`src/rtl/pulse_event_accumulator_pkg.sv`:
```
// Shared defaults, timer width and FSM state type for the pulse event accumulator.
package pulse_acc_pkg;

  localparam int unsigned CNT_W_DEF   = 8;
  localparam int unsigned BATCH_DEF   = 16;
  localparam int unsigned TIMEOUT_DEF = 64;

  // Wide enough for the largest legal idle timeout (1023).
  localparam int unsigned IDLE_W = 10;

  typedef enum logic [1:0] {
    ST_IDLE      = 2'd0,
    ST_ACCUM     = 2'd1,
    ST_FULL_WAIT = 2'd2
  } acc_state_e;

endpackage

```
`src/rtl/pulse_event_accumulator_if.sv`:
```
// Event/batch bundle between a pulse source/batch consumer (master) and the accumulator (slave).
interface pulse_event_accumulator_if
  import pulse_acc_pkg::*;
#(
  parameter int unsigned CNT_W = CNT_W_DEF
);
  logic             pulse_in;
  logic             out_ready;
  logic             clr_ovf;
  logic             out_valid;
  logic [CNT_W-1:0] out_count;
  logic             out_timeout;
  logic             ovf;

  modport master (
    output pulse_in, out_ready, clr_ovf,
    input  out_valid, out_count, out_timeout, ovf
  );

  modport slave (
    input  pulse_in, out_ready, clr_ovf,
    output out_valid, out_count, out_timeout, ovf
  );
endinterface

```
`src/rtl/pulse_event_accumulator_idle_timer.sv`:
```
// Counts consecutive idle cycles of a non-empty partial batch; flags the TIMEOUT-th one.
module idle_timer
  import pulse_acc_pkg::*;
#(
  parameter int unsigned TIMEOUT = TIMEOUT_DEF
) (
  input  logic clk_b,
  input  logic rst_b,
  input  logic count_en,
  input  logic clear,
  output logic expired
);
  localparam logic [IDLE_W-1:0] LAST = IDLE_W'(TIMEOUT - 1);

  logic [IDLE_W-1:0] cnt_q;

  // Saturates so a flush blocked by a busy consumer keeps asserting until taken.
  assign expired = count_en && (cnt_q >= LAST);

  always_ff @(posedge clk_b or posedge rst_b) begin
    if (rst_b) begin
      cnt_q <= '0;
    end else if (clear) begin
      cnt_q <= '0;
    end else if (count_en && (cnt_q != LAST)) begin
      cnt_q <= cnt_q + IDLE_W'(1);
    end
  end
endmodule

```
`src/rtl/pulse_event_accumulator.sv`:
```
// Counts single-cycle event pulses into batches and presents them on a valid/ready output.
// Optional partial-batch flush after TIMEOUT idle cycles is built with PULSE_ACC_TIMEOUT_EN.
module pulse_event_accumulator
  import pulse_acc_pkg::*;
#(
  parameter int unsigned CNT_W   = CNT_W_DEF,
  parameter int unsigned BATCH   = BATCH_DEF,
  parameter int unsigned TIMEOUT = TIMEOUT_DEF
) (
  input  logic                      clk_b,
  input  logic                      rst_b,
  pulse_event_accumulator_if.slave  bus
);
  localparam logic [CNT_W-1:0] BATCH_V = CNT_W'(BATCH);

  if ((BATCH < 1) || (BATCH >= (1 << CNT_W)) || (TIMEOUT < 2) || (TIMEOUT > 1023)) begin : g_bad_cfg
    $error("pulse_event_accumulator: BATCH or TIMEOUT out of range");
  end

  acc_state_e       state_q, state_d;
  logic [CNT_W-1:0] acc_q, acc_d, acc_inc;
  logic [CNT_W-1:0] count_q, count_d;
  logic             valid_q, valid_d;
  logic             tmo_q, tmo_d;
  logic             ovf_q, ovf_d;
  logic             out_free, emit, drop, flush;

`ifdef PULSE_ACC_TIMEOUT_EN
  logic idle_cnt_en, idle_clr;

  assign idle_cnt_en = (acc_q != '0) && !bus.pulse_in;
  assign idle_clr    = bus.pulse_in || emit;

  idle_timer #(
    .TIMEOUT (TIMEOUT)
  ) u_idle_timer (
    .clk_b    (clk_b),
    .rst_b    (rst_b),
    .count_en (idle_cnt_en),
    .clear    (idle_clr),
    .expired  (flush)
  );
`else
  assign flush = 1'b0;
`endif

  // NOTE: every variable gets a default before any branch so no path can infer a latch.
  always_comb begin
    acc_d    = acc_q;
    count_d  = count_q;
    tmo_d    = tmo_q;
    valid_d  = valid_q;
    emit     = 1'b0;
    drop     = 1'b0;
    acc_inc  = acc_q + CNT_W'(1);
    out_free = !valid_q || bus.out_ready;

    if (valid_q && bus.out_ready) valid_d = 1'b0;

    case (state_q)
      ST_IDLE, ST_ACCUM: begin
        if (bus.pulse_in) begin
          if ((acc_inc == BATCH_V) && out_free) begin
            emit    = 1'b1;
            count_d = BATCH_V;
            tmo_d   = 1'b0;
            acc_d   = '0;
          end else begin
            acc_d = acc_inc;
          end
        end else if (flush && out_free) begin
          emit    = 1'b1;
          count_d = acc_q;
          tmo_d   = 1'b1;
          acc_d   = '0;
        end
      end
      ST_FULL_WAIT: begin
        // A pulse on the freeing edge opens the next batch instead of being lost.
        if (out_free) begin
          emit    = 1'b1;
          count_d = BATCH_V;
          tmo_d   = 1'b0;
          acc_d   = CNT_W'(bus.pulse_in);
        end else if (bus.pulse_in) begin
          drop = 1'b1;
        end
      end
      default: acc_d = '0;
    endcase

    if (emit) valid_d = 1'b1;

    ovf_d = drop ? 1'b1 : (bus.clr_ovf ? 1'b0 : ovf_q);

    if (acc_d == '0)          state_d = ST_IDLE;
    else if (acc_d == BATCH_V) state_d = ST_FULL_WAIT;
    else                       state_d = ST_ACCUM;
  end

  // NOTE: state registers use non-blocking assignments so all flops update from pre-edge values.
  always_ff @(posedge clk_b or posedge rst_b) begin
    if (rst_b) begin
      state_q <= ST_IDLE;
      acc_q   <= '0;
      count_q <= '0;
      valid_q <= 1'b0;
      tmo_q   <= 1'b0;
      ovf_q   <= 1'b0;
    end else begin
      state_q <= state_d;
      acc_q   <= acc_d;
      count_q <= count_d;
      valid_q <= valid_d;
      tmo_q   <= tmo_d;
      ovf_q   <= ovf_d;
    end
  end

  assign bus.out_valid   = valid_q;
  assign bus.out_count   = count_q;
  assign bus.out_timeout = tmo_q;
  assign bus.ovf         = ovf_q;
endmodule

```
`src/flat_wrapper.sv`:
```
// flat-port wrapper written by rule: the top's interface ports become plain ports
module pulse_event_accumulator_flat import pulse_acc_pkg::*;
#(
  parameter int unsigned CNT_W   = CNT_W_DEF,
  parameter int unsigned BATCH   = BATCH_DEF,
  parameter int unsigned TIMEOUT = TIMEOUT_DEF
)
  (clk_b, rst_b, bus_pulse_in, bus_out_ready, bus_clr_ovf, bus_out_valid, bus_out_count, bus_out_timeout, bus_ovf);
  pulse_event_accumulator_if #(.CNT_W(CNT_W)) bus_i ();
  input  logic clk_b;
  input  logic rst_b;
  input wire logic [$bits(bus_i.pulse_in)-1:0] bus_pulse_in;
  input wire logic [$bits(bus_i.out_ready)-1:0] bus_out_ready;
  input wire logic [$bits(bus_i.clr_ovf)-1:0] bus_clr_ovf;
  output wire logic [$bits(bus_i.out_valid)-1:0] bus_out_valid;
  output wire logic [$bits(bus_i.out_count)-1:0] bus_out_count;
  output wire logic [$bits(bus_i.out_timeout)-1:0] bus_out_timeout;
  output wire logic [$bits(bus_i.ovf)-1:0] bus_ovf;
  assign bus_i.pulse_in = bus_pulse_in;
  assign bus_i.out_ready = bus_out_ready;
  assign bus_i.clr_ovf = bus_clr_ovf;
  assign bus_out_valid = bus_i.out_valid;
  assign bus_out_count = bus_i.out_count;
  assign bus_out_timeout = bus_i.out_timeout;
  assign bus_ovf = bus_i.ovf;
  pulse_event_accumulator #(.CNT_W(CNT_W), .BATCH(BATCH), .TIMEOUT(TIMEOUT)) u_core (.clk_b(clk_b), .rst_b(rst_b), .bus(bus_i));
endmodule
```
`config.mk`:
```
export PLATFORM = ihp-sg13g2
export DESIGN_NAME = pulse_event_accumulator_flat
export DESIGN_NICKNAME = d
export VERILOG_FILES = /design/src/rtl/pulse_event_accumulator_pkg.sv /design/src/rtl/pulse_event_accumulator_if.sv /design/src/rtl/pulse_event_accumulator_idle_timer.sv /design/src/rtl/pulse_event_accumulator.sv /design/src/flat_wrapper.sv
export SDC_FILE = /design/constraint.sdc
export NUM_CORES = 1
export LEC_CHECK = 0
export BUFFER_PORTS_ARGS = -buffer_cell sg13g2_buf_2
export CAP_MARGIN = 40
export CORE_AREA = 18 18 81 84
export CTS_BUF_LIST = sg13g2_buf_4 sg13g2_buf_8 sg13g2_buf_16
export DETAILED_ROUTE_END_ITERATION = 10
export DIE_AREA = 0 0 99 102
export GPL_TIMING_DRIVEN = 0
export HOLD_SLACK_MARGIN = 0.06
export PLACE_DENSITY_LB_ADDON = 0.05
export SLEW_MARGIN = 20
export SYNTH_ARGS = -nofsm -noshare
export SYNTH_HDL_FRONTEND = slang
export SYNTH_SLANG_ARGS = --single-unit
export TNS_END_PERCENT = 100
```
`constraint.sdc`:
```
create_clock -name clk_b -period 2.04 [get_ports clk_b]
set_clock_uncertainty 0.2 [all_clocks]
set_input_delay 0.51 -clock clk_b [delete_from_list [all_inputs] [get_ports clk_b]]
set_output_delay 0.51 -clock clk_b [all_outputs]
set_load 0.01 [all_outputs]
```
Word-level counts from Yosys, hierarchy flattened
Index checks and enable logic that the tools add are counted.
{"block": "word_totals", "register_bits": 21, "latch_bits": 0, "ramBits": 0, "rom_bits": 0, "mem_count": 0}
{"block": "classes", "n_addsub": 1, "multipliers": 0, "n_div": 0, "magnitude_cmp": 0, "eq_ne": 7, "shifts": 0, "mux": 25, "bitwise_logic": 0, "n_reduce_logical": 11}
{"cell": "$mux W8", "count": 6}
{"cell": "$pmux W8 S2", "count": 2}
{"cell": "$eq A8 B5 Y1 const B", "count": 2}
{"cell": "$mux W1", "count": 13}
{"cell": "$add A8 B1 Y8 const B", "count": 1}
{"cell": "$logic_not A8 Y1", "count": 1}
{"cell": "$reduce_bool A2 Y1", "count": 3}
{"cell": "$mux W2", "count": 2}
{"cell": "$ne A2 B1 Y1 const B", "count": 2}
{"cell": "$pmux W1 S2", "count": 2}
{"cell": "$reduce_and A4 Y1", "count": 1}
{"cell": "$eq A2 B1 Y1 const B", "count": 1}
{"cell": "$eq A2 B2 Y1 const B", "count": 1}
{"cell": "$logic_and A1 B1 Y1", "count": 2}
{"cell": "$logic_not A2 Y1", "count": 1}
{"cell": "$ne A2 B2 Y1 const B", "count": 1}
{"cell": "$reduce_or A2 Y1", "count": 1}
{"cell": "$logic_not A1 Y1", "count": 1}
{"cell": "$logic_or A1 B1 Y1", "count": 1}

Longest topological paths before layout
Gate-level depths: netlist of run 1.
{"block": "depth", "depth_word": 9, "ltp_mapped": 7}

Worst setup path after synthesis of run 1
No wires, ideal clock.
{"block": "synth_timing", "kind": "in2reg", "from": "input bus_pulse_in", "to": "register u_core.state_q[1]", "arrival_ps": 1225, "required_ps": 1721, "path_slack_ps": 496, "stages": 6, "path_buffers": 0, "path_cell_list": "nand4_1 -> nor3_2 -> xnor2_1 -> o21ai_1 -> or4_1 -> nor2b_2"}
{"block": "synth_between", "elab_chain_cells": 5, "elab_cells_between_ends": 7, "classes_between": "eq/ne: 1; mux: 5; reduce/logical: 1"}
{"element": "start, declared", "line_no": "flat_wrapper.sv:12", "source": "input wire logic [$bits(bus_i.pulse_in)-1:0] bus_pulse_in;"}
{"element": "$mux W8 *", "line_no": "pulse_event_accumulator.sv:62", "source": "if (bus.pulse_in) begin"}
{"element": "$pmux W8 S2 *", "line_no": "pulse_event_accumulator.sv:60", "source": "case (state_q)"}
{"element": "via u_core.acc_d[7]", "line_no": "pulse_event_accumulator.sv:21", "source": "logic [CNT_W-1:0] acc_q, acc_d, acc_inc;"}
{"element": "$eq A8 B5 Y1", "line_no": "pulse_event_accumulator.sv:97", "source": "else if (acc_d == BATCH_V) state_d = ST_FULL_WAIT;"}
{"element": "$mux W2", "line_no": "pulse_event_accumulator.sv:97"}
{"element": "$mux W2 *", "line_no": "pulse_event_accumulator.sv:96", "source": "if (acc_d == '0) state_d = ST_IDLE;"}
{"element": "via u_core.state_d[1]", "line_no": "pulse_event_accumulator.sv:20", "source": "acc_state_e state_q, state_d;"}
{"element": "end signal, assigned", "line_no": "pulse_event_accumulator.sv:111", "source": "state_q <= state_d;"}
{"element": "end, declared", "line_no": "pulse_event_accumulator.sv:20"}
Mark *: on every way through the listed nets, which the timed path passes. The rest lies on a longest branch.
A chain may end at the register's enable or synchronous reset.

Worst setup path in the final report of run 1
Same ends and word-level chain as after synthesis.

==> results_dict.tcl, run 1 <==
set metrics [dict create \
    initial_core_util 0.331 \
    tns_ns 0 \
    period_needed_ns 1.62 \
    design.die.area_um2 10100 \
    fin_crit_sh 0.792 \
    syn-cell-area_um2 1330 \
    dp_hpwl_um 1730 \
    post_drt_wl_per_cell_um 20.6 \
    power_frac_comb 0.163 \
    drc 0 \
    cts_tree "built" \
    power.density_nw_per_um2 436 \
    relSlewSlack 0.893 \
    fill_cells 258 \
    grt_pass1_vias 643 \
    post-cts-setup-buffers 0 \
    start_kind "primary input" \
    cts_buffers 3 \
    endpoint_kind "flop" \
    drv_fanout 0 \
    synth_area_per_cell_um2 15.6 \
    worstPathMaxFanout 6 \
    cp_slowest_cell "nand4_1" \
    rsz0062_at_grt "no" \
    area_growth_pct 14.5 \
    grt_max_degree 9 \
    core-area_um2 4010 \
    die_x_um 99 \
    tightest_slew_ns 0.268 \
    cts_resized 0 \
    ys_warn_count 1 \
    crit_chain "buf_2 -> nand4_1 -> nor3_2 -> xnor2_1 -> o21ai_1 -> or4_1 -> nor2b_2" \
    ys_ff_latch 13 \
    tap_cells 0 \
    leakagePower_nw 162 \
    grt_overflow 0 \
    peakVddDrop_mv 2.71 \
    first_pass_iters 4 \
    fin_total_pwr_mw 0.662 \
    nets 113 \
    clk_latency_ns 0.17 \
    setup_ws_ns 0.424 \
    internal_power_mw 0.520 \
    max_stage_delay_ns 0.26 \
    hold_class "reg -> reg" \
    io_buffers 7 \
    grt.total_usage 0.0339 \
    drt_iter0_drc 24 \
    cts_hold_buf 0 \
    yosysUniqueCellTypes 26 \
    dpl_cell_area_um2 1470 \
    crit_type "in -> reg" \
    routed_via_density 5.44 \
    cts.sink_count 13 \
    p_switching_mw 0.142 \
    drv_cap 0 \
    hold_violations 0 \
    fmax_mhz 619 \
    drv_slew 0 \
    antenna_found_initial 0 \
    clk_pin_slew_ns 0.05 \
    io-pin-count 16 \
    routabilityCongestion 0.508 \
    grt_pass1_wl_um 3680 \
    num_rows 17 \
    ant_nets 0 \
    status "finished, final reports clean" \
    syn_inst 85 \
    n_antenna_cell 0 \
    hold-worst-slack_ns 0.0978 \
    setup_viol 0 \
    critical_path_required_ns 1.90 \
    wirelength_um 2210 \
    htree_levels 1 \
    die_h_um 102 \
    yosysSeqAreaShare 0.480 \
    drive_above_1_share 0.140 \
    pwr-share-seq 0.671 \
    switching_share 0.214 \
    dp_slack_ns 0.250 \
    clock_path_buffers 2 \
    root_buffer "buf_4" \
    p_clk_frac 0.166 \
    design_area_um2 1520 \
    vias 582 \
    cp.arrival_ns 1.48 \
]
[cell families (layout without fill, tap and decap cells)]
| group | count (synthesis) | in the layout | share of synthesized area |
|---|---|---|---|
| AND/OR/NAND/NOR | 35 | 35 | 0.242 |
| buffers and inverters | 15 | 30 | 0.103 |
| XOR/XNOR | 4 | 4 | 0.0438 |
| other | 1 | 8 | 0.00547 |
| AO/OA/AOI/OAI | 17 | 17 | 0.126 |
| flip-flops | 13 | 13 | 0.480 |
[Yosys cell counts]
master    instances  area (um2)
nor3_1            2        18.1
nor2b_1           2        18.1
nor2b_2           1        12.7
nand4_1           2        21.8
o21ai_1          10        90.7
nor4_1            1        10.9
tielo             1        7.26
or4_1             1        14.5
and2_1            3        27.2
a221oi_1          1        14.5
nand2b_1          4        36.3
buf_16            1        45.4
a21oi_1           3        27.2
nor3_2            1        16.3
dfrbpq_1         13         637
nand2_1          10        72.6
xnor2_1           2        29.0
nor2_1            3        21.8
xor2_1            2        29.0
buf_1             8        58.1
nand3_1           3        27.2
nor2_2            1        10.9
and3_2            1        12.7
a22oi_1           2        21.7
a21o_1            1        12.7
inv_1             6        32.7
[worst max-delay path: cells and delay by family]
kind | cells | cell delay, ns
simple gates | 4 | 0.69
compound gates | 1 | 0.08
xor+xnor | 1 | 0.11
buf+inv | 1 | 0.08
[worst paths after layout]
| path | start | to | slack [ns] | cells past startpoint |
|---|---|---|---|---|
| max | bus_pulse_in | u_core.state_q[1] | 0.42 | 7 |
| min | u_core.bus.out_count[4] | u_core.bus.out_count[4] | 0.1 | 2 |
| max reg2reg | u_core.state_q[1] | u_core.state_q[1] | 0.54 | 8 |
| min reg2reg | u_core.bus.out_count[4] | u_core.bus.out_count[4] | 0.1 | 2 |
| max in group asynchronous | rst_b | u_core.acc_q[6] | 1.00 | 3 |
| min in group asynchronous | rst_b | u_core.acc_q[7] | 0.51 | 3 |
[metrics by stage]
step,instances,util
2_1_floorplan,92,-
3_3_place_gp,99,0.359
3_5_place_dp,103,0.367
4_1_cts,107,0.379
5_1_grt,107,0.379
6_report,107,0.379
[cell type report]
cell class	instances	area [um2]	share of cell area
buffer	9	103	0.0681
clock buffer	3	43.5	0.0287
clock inverter	1	5.44	0.00358
inverter	6	32.7	0.0215
multi-input combinational	56	546	0.360
sequential	13	637	0.419
tie	8	58.1	0.0382
timing repair buffer	11	92.5	0.0609
[sequential cells by signal, indices dropped and copies added, names as in the netlist]
signal	count
u_core.acc_q	8
u_core.bus.ovf	1
u_core.state_q	2
u_core.bus.out_count	1
u_core.bus.out_valid	1
[per-layer routing]
layer | routed length (um) | share of wire | vias up | track usage
Metal5 | 0 | 0 | - | 0
Metal1 | - | - | 324 | -
Metal3 | 963 | 0.44 | 7 | 0.0543
Metal4 | 41 | 0.019 | 0 | 0
Metal2 | 1200 | 0.54 | 251 | 0.0842
[power by group through the flow]
stage | clock (mW) | combinational, mW | sequential (mW)
floorplan | 0 | 0.0783 | 0.443
global placement | 0 | 0.107 | 0.449
detailed placement | 0 | 0.108 | 0.449
CTS | 0.113 | 0.109 | 0.444
global route | 0.125 | 0.125 | 0.450
finish | 0.110 | 0.108 | 0.445
[layout by cell type (no fill, tap or decap)]
cell	count
nand2b_1	4
and2_1	3
a22oi_1	2
buf_16	1
nor4_1	1
buf_4	3
nor2b_2	1
nand4_1	2
nor2_2	1
and3_2	1
a21o_1	1
nor3_2	1
a221oi_1	1
buf_1	12
nor3_1	2
buf_2	7
xnor2_1	2
nand2_1	10
xor2_1	2
or4_1	1
dfrbpq_1	13
inv_1	7
tielo	8
nor2b_1	2
a21oi_1	3
nand3_1	3
nor2_1	3
o21ai_1	10
(Power assumes the default switching activity.)
==> run 2, diff against run 1 <==
- ABC_AREA: unset -> 1
- clock period: 2.04 -> 1.55 ns (I/O delays scaled with it)
==> results_dict.tcl, run 2 <==
set metrics [dict create \
    ys_warn_count 1 \
    crit_chain "inv_4 -> nor2_1 -> nand2_2 -> nand2_2 -> nand2_1 -> nand2_1 -> nor2_1 -> nand2_1 -> nor2_1 -> nand3_1 -> nor2b_2" \
    fmax_mhz 739 \
    tightest_slew_ns 0.233 \
    grt_pass1_vias 632 \
    endpoint_kind "flop" \
    initial_core_util 0.329 \
    synth_area_per_cell_um2 13.5 \
    biggestRegsByFlops "u_core.acc_q x8, u_core.state_q x2" \
    cts_buffers 3 \
    wirelength_um 2150 \
    grt_overflow 0 \
    clock_path_buffers 2 \
    routed_via_density 4.92 \
    ys_ff_latch 13 \
    area_growth_pct 13.5 \
    drc 0 \
    n_antenna_cell 0 \
    grt_pass1_wl_um 3620 \
    hold-worst-slack_ns 0.0899 \
    cts_hold_buf 0 \
    syn_inst 98 \
    final_common_cell "nand2_1" \
    fin_total_pwr_mw 0.961 \
    r2r-start "u_core.state_q[1]" \
    die_x_um 99 \
    first_pass_iters 4 \
    crit_type "reg -> reg" \
    cts.sink_count 13 \
    design.die.area_um2 10100 \
    yosysSeqAreaShare 0.483 \
    status "finished, final reports clean" \
    tap_cells 0 \
    grt.total_usage 0.0332 \
    cts_tree "built" \
    drv_cap 0 \
    fill_cells 285 \
    syn-cell-area_um2 1320 \
    startpoint "u_core.state_q[1]" \
    synth_top_area_cell "dfrbpq_1" \
    top_register "u_core.acc_q" \
    synth_flop_cell "dfrbpq_1" \
    peakVddDrop_mv 4.01 \
    io-pin-count 16 \
    synth_top_area_frac 0.483 \
    worstRegToRegCells 11 \
    max_stage_delay_ns 0.26 \
    hold_depth 2 \
    post-cts-setup-buffers 0 \
    hold_class "reg -> reg" \
    root_buffer "buf_4" \
    drive_above_1_share 0.144 \
    fin_crit_sh 0.873 \
    antenna_found_initial 0 \
    dp_hpwl_um 1730 \
    cts_resized 0 \
    synth_common_cells "nand2_1 (22), dfrbpq_1 (13), inv_1 (10), nor2_1 (10), buf_1 (8)" \
    layout_common_cells "nand2_1 (22), dfrbpq_1 (13), inv_1 (11), nor2_1 (10), buf_1 (10)" \
    post_drt_wl_per_cell_um 18.2 \
    drt_iter0_drc 42 \
    worstHoldStart "u_core.bus.ovf" \
    yosysMostFrequentCell "nand2_1" \
    drv_fanout 0 \
    clk_latency_ns 0.17 \
    core-area_um2 4010 \
    r2r_slack_ns 0.20 \
    hold_violations 0 \
    die_h_um 102 \
    num_rows 17 \
    routabilityCongestion 0.502 \
    setup_viol 0 \
    min_to "u_core.bus.ovf" \
    synth_area_leaders "dfrbpq_1 (48%), nand2_1 (12%), nor2_1 (5.5%), nand3_1 (4.8%), buf_1 (4.4%)" \
    htree_levels 1 \
    drv_slew 0 \
    period_needed_ns 1.35 \
    rsz0062_at_grt "no" \
    clk_pin_slew_ns 0.05 \
    cp_slowest_cell "dfrbpq_1" \
    nets 124 \
    ant_nets 0 \
    tns_ns 0 \
    relSlewSlack 0.907 \
    grt_max_degree 9 \
    start_kind "flop" \
    cp.arrival_ns 1.21 \
    power.density_nw_per_um2 642 \
    io_buffers 7 \
    leakagePower_nw 159 \
    rr_endpoint "u_core.state_q[1]" \
    yosysUniqueCellTypes 20 \
    worstPathMaxFanout 7 \
    critical_path_required_ns 1.40 \
    vias 580 \
    largest_register_ffs 8 \
]
run 2: worst max path at each step:
stage                             end  slack (ns)
finish              u_core.state_q[1]        0.20
detailed placement  u_core.state_q[1]        0.03
floorplan           u_core.state_q[1]        0.29
CTS                 u_core.state_q[1]        0.16
global placement    u_core.state_q[1]        0.05
global route        u_core.state_q[1]       0.005
run 2: routing by layer:
layer   GRT usage  part of all wire  routed length [um]  vias up
Metal1          -                 -                   -      341
Metal2     0.0823              0.53                1130      235
Metal3     0.0531              0.47                1010        4
Metal4          0            0.0060                  13        0
Metal5          0                 0                   0        -
run 2: logic make-up after synthesis:
kind of cell    synth area share
compound gates            0.0619
flops                      0.483
xor+xnor                  0.0110
other cells              0.00550
simple gates               0.345
buf+inv                   0.0935
run 2: worst max-delay path, delay by kind of cell (launching register included):
kind,cells,cell delay (ns)
DFF,1,0.26
and+or+nand+nor,10,0.70
buffers and inverters,1,0.07
run 2: cell type report:
class,instances,area [um2],area share
clock inverters,1,5.44,0.00364
tie cells,8,58.1,0.0388
clock buffers,3,43.5,0.0291
inverters,11,65.3,0.0436
plain buffers,8,58.1,0.0388
multi-input cells,65,552,0.368
repair buffers,9,78.0,0.0521
flip-flops and latches,13,637,0.425
run 2: power by group:
group / total, mW / internal [mW] / switching [mW]
sequential: 0.616 / 0.575 / 0.0413
clock: 0.143 / 0.0733 / 0.0695
combinational: 0.202 / 0.0926 / 0.109
run 2: metrics by stage:
stage                      util  cell area, um2  instances  setup WS, ns
after floorplan               -            1370        105         0.294
after global placement    0.357            1430        112        0.0462
after detailed placement  0.361            1450        114        0.0343
after CTS                 0.373            1500        118         0.165
after global routing      0.373            1500        118       0.00516
final                     0.373            1500        118         0.197
==> run 3, diff against run 2 <==
- ABC_AREA: 1 -> 0
- CORE_AREA: 18 18 81 84 -> 24 24 87 90
- DIE_AREA: 0 0 99 102 -> 0 0 111 114
==> results_dict.tcl, run 3 (synthesis gave the netlist of run 1 again) <==
set metrics [dict create \
    initial_core_util 0.349 \
    fin_crit_sh 0.954 \
    endpoint_kind "flop" \
    layout_common_cells "dfrbpq_1 (13), nand2_1 (10), o21ai_1 (10), buf_1 (10), buf_2 (9)" \
    drc 0 \
    routed_via_density 5.67 \
    post-cts-setup-buffers 0 \
    grt_pass1_wl_um 3860 \
    grt.total_usage 0.0284 \
    nets 113 \
    wirelength_um 2420 \
    clock_path_buffers 2 \
    cts_hold_buf 0 \
    r2r_slack_ns 0.10 \
    rsz0062_at_grt "no" \
    tap_cells 0 \
    drive_above_1_share 0.168 \
    post_drt_wl_per_cell_um 22.6 \
    area_growth_pct 14.9 \
    period_needed_ns 1.48 \
    root_buffer "buf_4" \
    setup_viol 0 \
    layout.cells.non_filler 107 \
    drv_fanout 0 \
    worstPathMaxFanout 6 \
    clk_pin_slew_ns 0.04 \
    hold_class "reg -> reg" \
    dpl_cell_area_um2 1470 \
    num_rows 16 \
    cp_slowest_cell "nand4_1" \
    routabilityCongestion 0.487 \
    final_util 0.401 \
    status "finished, final reports clean" \
    htree_levels 1 \
    cts.sink_count 13 \
    cts_buffers 3 \
    max_stage_delay_ns 0.24 \
    io_buffers 7 \
    drv_cap 0 \
    die_x_um 111 \
    dp_cells 103 \
    start_kind "primary input" \
    critical_path_required_ns 1.40 \
    cts_resized 0 \
    crit_type "in -> reg" \
    drv_slew 0 \
    crit_chain "buf_2 -> nand4_1 -> nor3_2 -> xnor2_1 -> o21ai_1 -> or4_1 -> nor2b_2" \
    hold_violations 0 \
    drt_iter0_drc 40 \
    largest_register_ffs 8 \
    grt_max_degree 9 \
    vias 607 \
    grt_overflow 0 \
    final_common_cell "dfrbpq_1" \
    dp_hpwl_um 1920 \
    n_antenna_cell 0 \
    power.density_nw_per_um2 574 \
    die_h_um 114 \
    antenna_found_initial 0 \
    relSlewSlack 0.898 \
    fmax_mhz 676 \
    leakagePower_nw 148 \
    ant_nets 0 \
    grt_pass1_vias 630 \
    tightest_slew_ns 0.256 \
    first_pass_iters 3 \
    clk_latency_ns 0.18 \
    biggestRegsByFlops "u_core.acc_q x8, u_core.state_q x2" \
    io-pin-count 16 \
    cp.arrival_ns 1.33 \
    cts_tree "built" \
    peakVddDrop_mv 4.05 \
    top_register "u_core.acc_q" \
    design_area_um2 1520 \
    core-area_um2 3800 \
    tns_ns 0 \
    design.die.area_um2 12700 \
]
-- run 3: where the power goes --
part           switching [mW]  internal, mW  total, mW
sequential             0.0417         0.542      0.584
combinational          0.0769        0.0692      0.146
clock                  0.0719        0.0734      0.145
total                   0.190         0.685      0.875
-- run 3: worst max-delay path: cells and delay by family --
family	cells	cell delay, ns
buffers and inverters	1	0.09
AOI/OAI and AO/OA	1	0.08
and+or+nand+nor	4	0.66
xor gates and xnor gates	1	0.11
-- run 3: stage by stage --
step,setup WS (ns),hold WS (ns),power (mW)
finish,0.0712,0.100,0.875
global route,0.00585,0.127,0.923
CTS,0.0268,0.100,0.877
detailed placement,-0.128,0.0867,0.732
global placement,-0.108,0.0859,0.730
floorplan,0.128,0.0945,0.687
-- run 3: final timing paths --
| path | start | cells past startpoint | endpoint |
|---|---|---|---|
| min in group asynchronous | rst_b | 3 | u_core.bus.ovf |
| min reg2reg | u_core.bus.out_count[4] | 2 | u_core.bus.out_count[4] |
| max in group asynchronous | rst_b | 3 | u_core.acc_q[4] |
| max reg2reg | u_core.acc_q[1] | 6 | u_core.state_q[1] |
| max | bus_pulse_in | 7 | u_core.state_q[1] |
| min | u_core.bus.out_count[4] | 2 | u_core.bus.out_count[4] |
-- run 3: routing by layer --
layer	wire length (um)	part of all wire	up-vias	global-route usage
Metal4	23	0.0095	0	0
Metal1	-	-	326	-
Metal5	0	0	-	0
Metal2	1250	0.52	279	0.0690
Metal3	1140	0.47	2	0.0475
-- run 3: cell type report --
cell class	instances	area, um2
buffer	9	103
clock buffer	3	43.5
clock inverter	1	5.44
fill	247	2280
inverter	6	34.5
multi-input combinational	56	546
sequential	13	637
tie	8	58.1
timing repair buffer	11	96.2
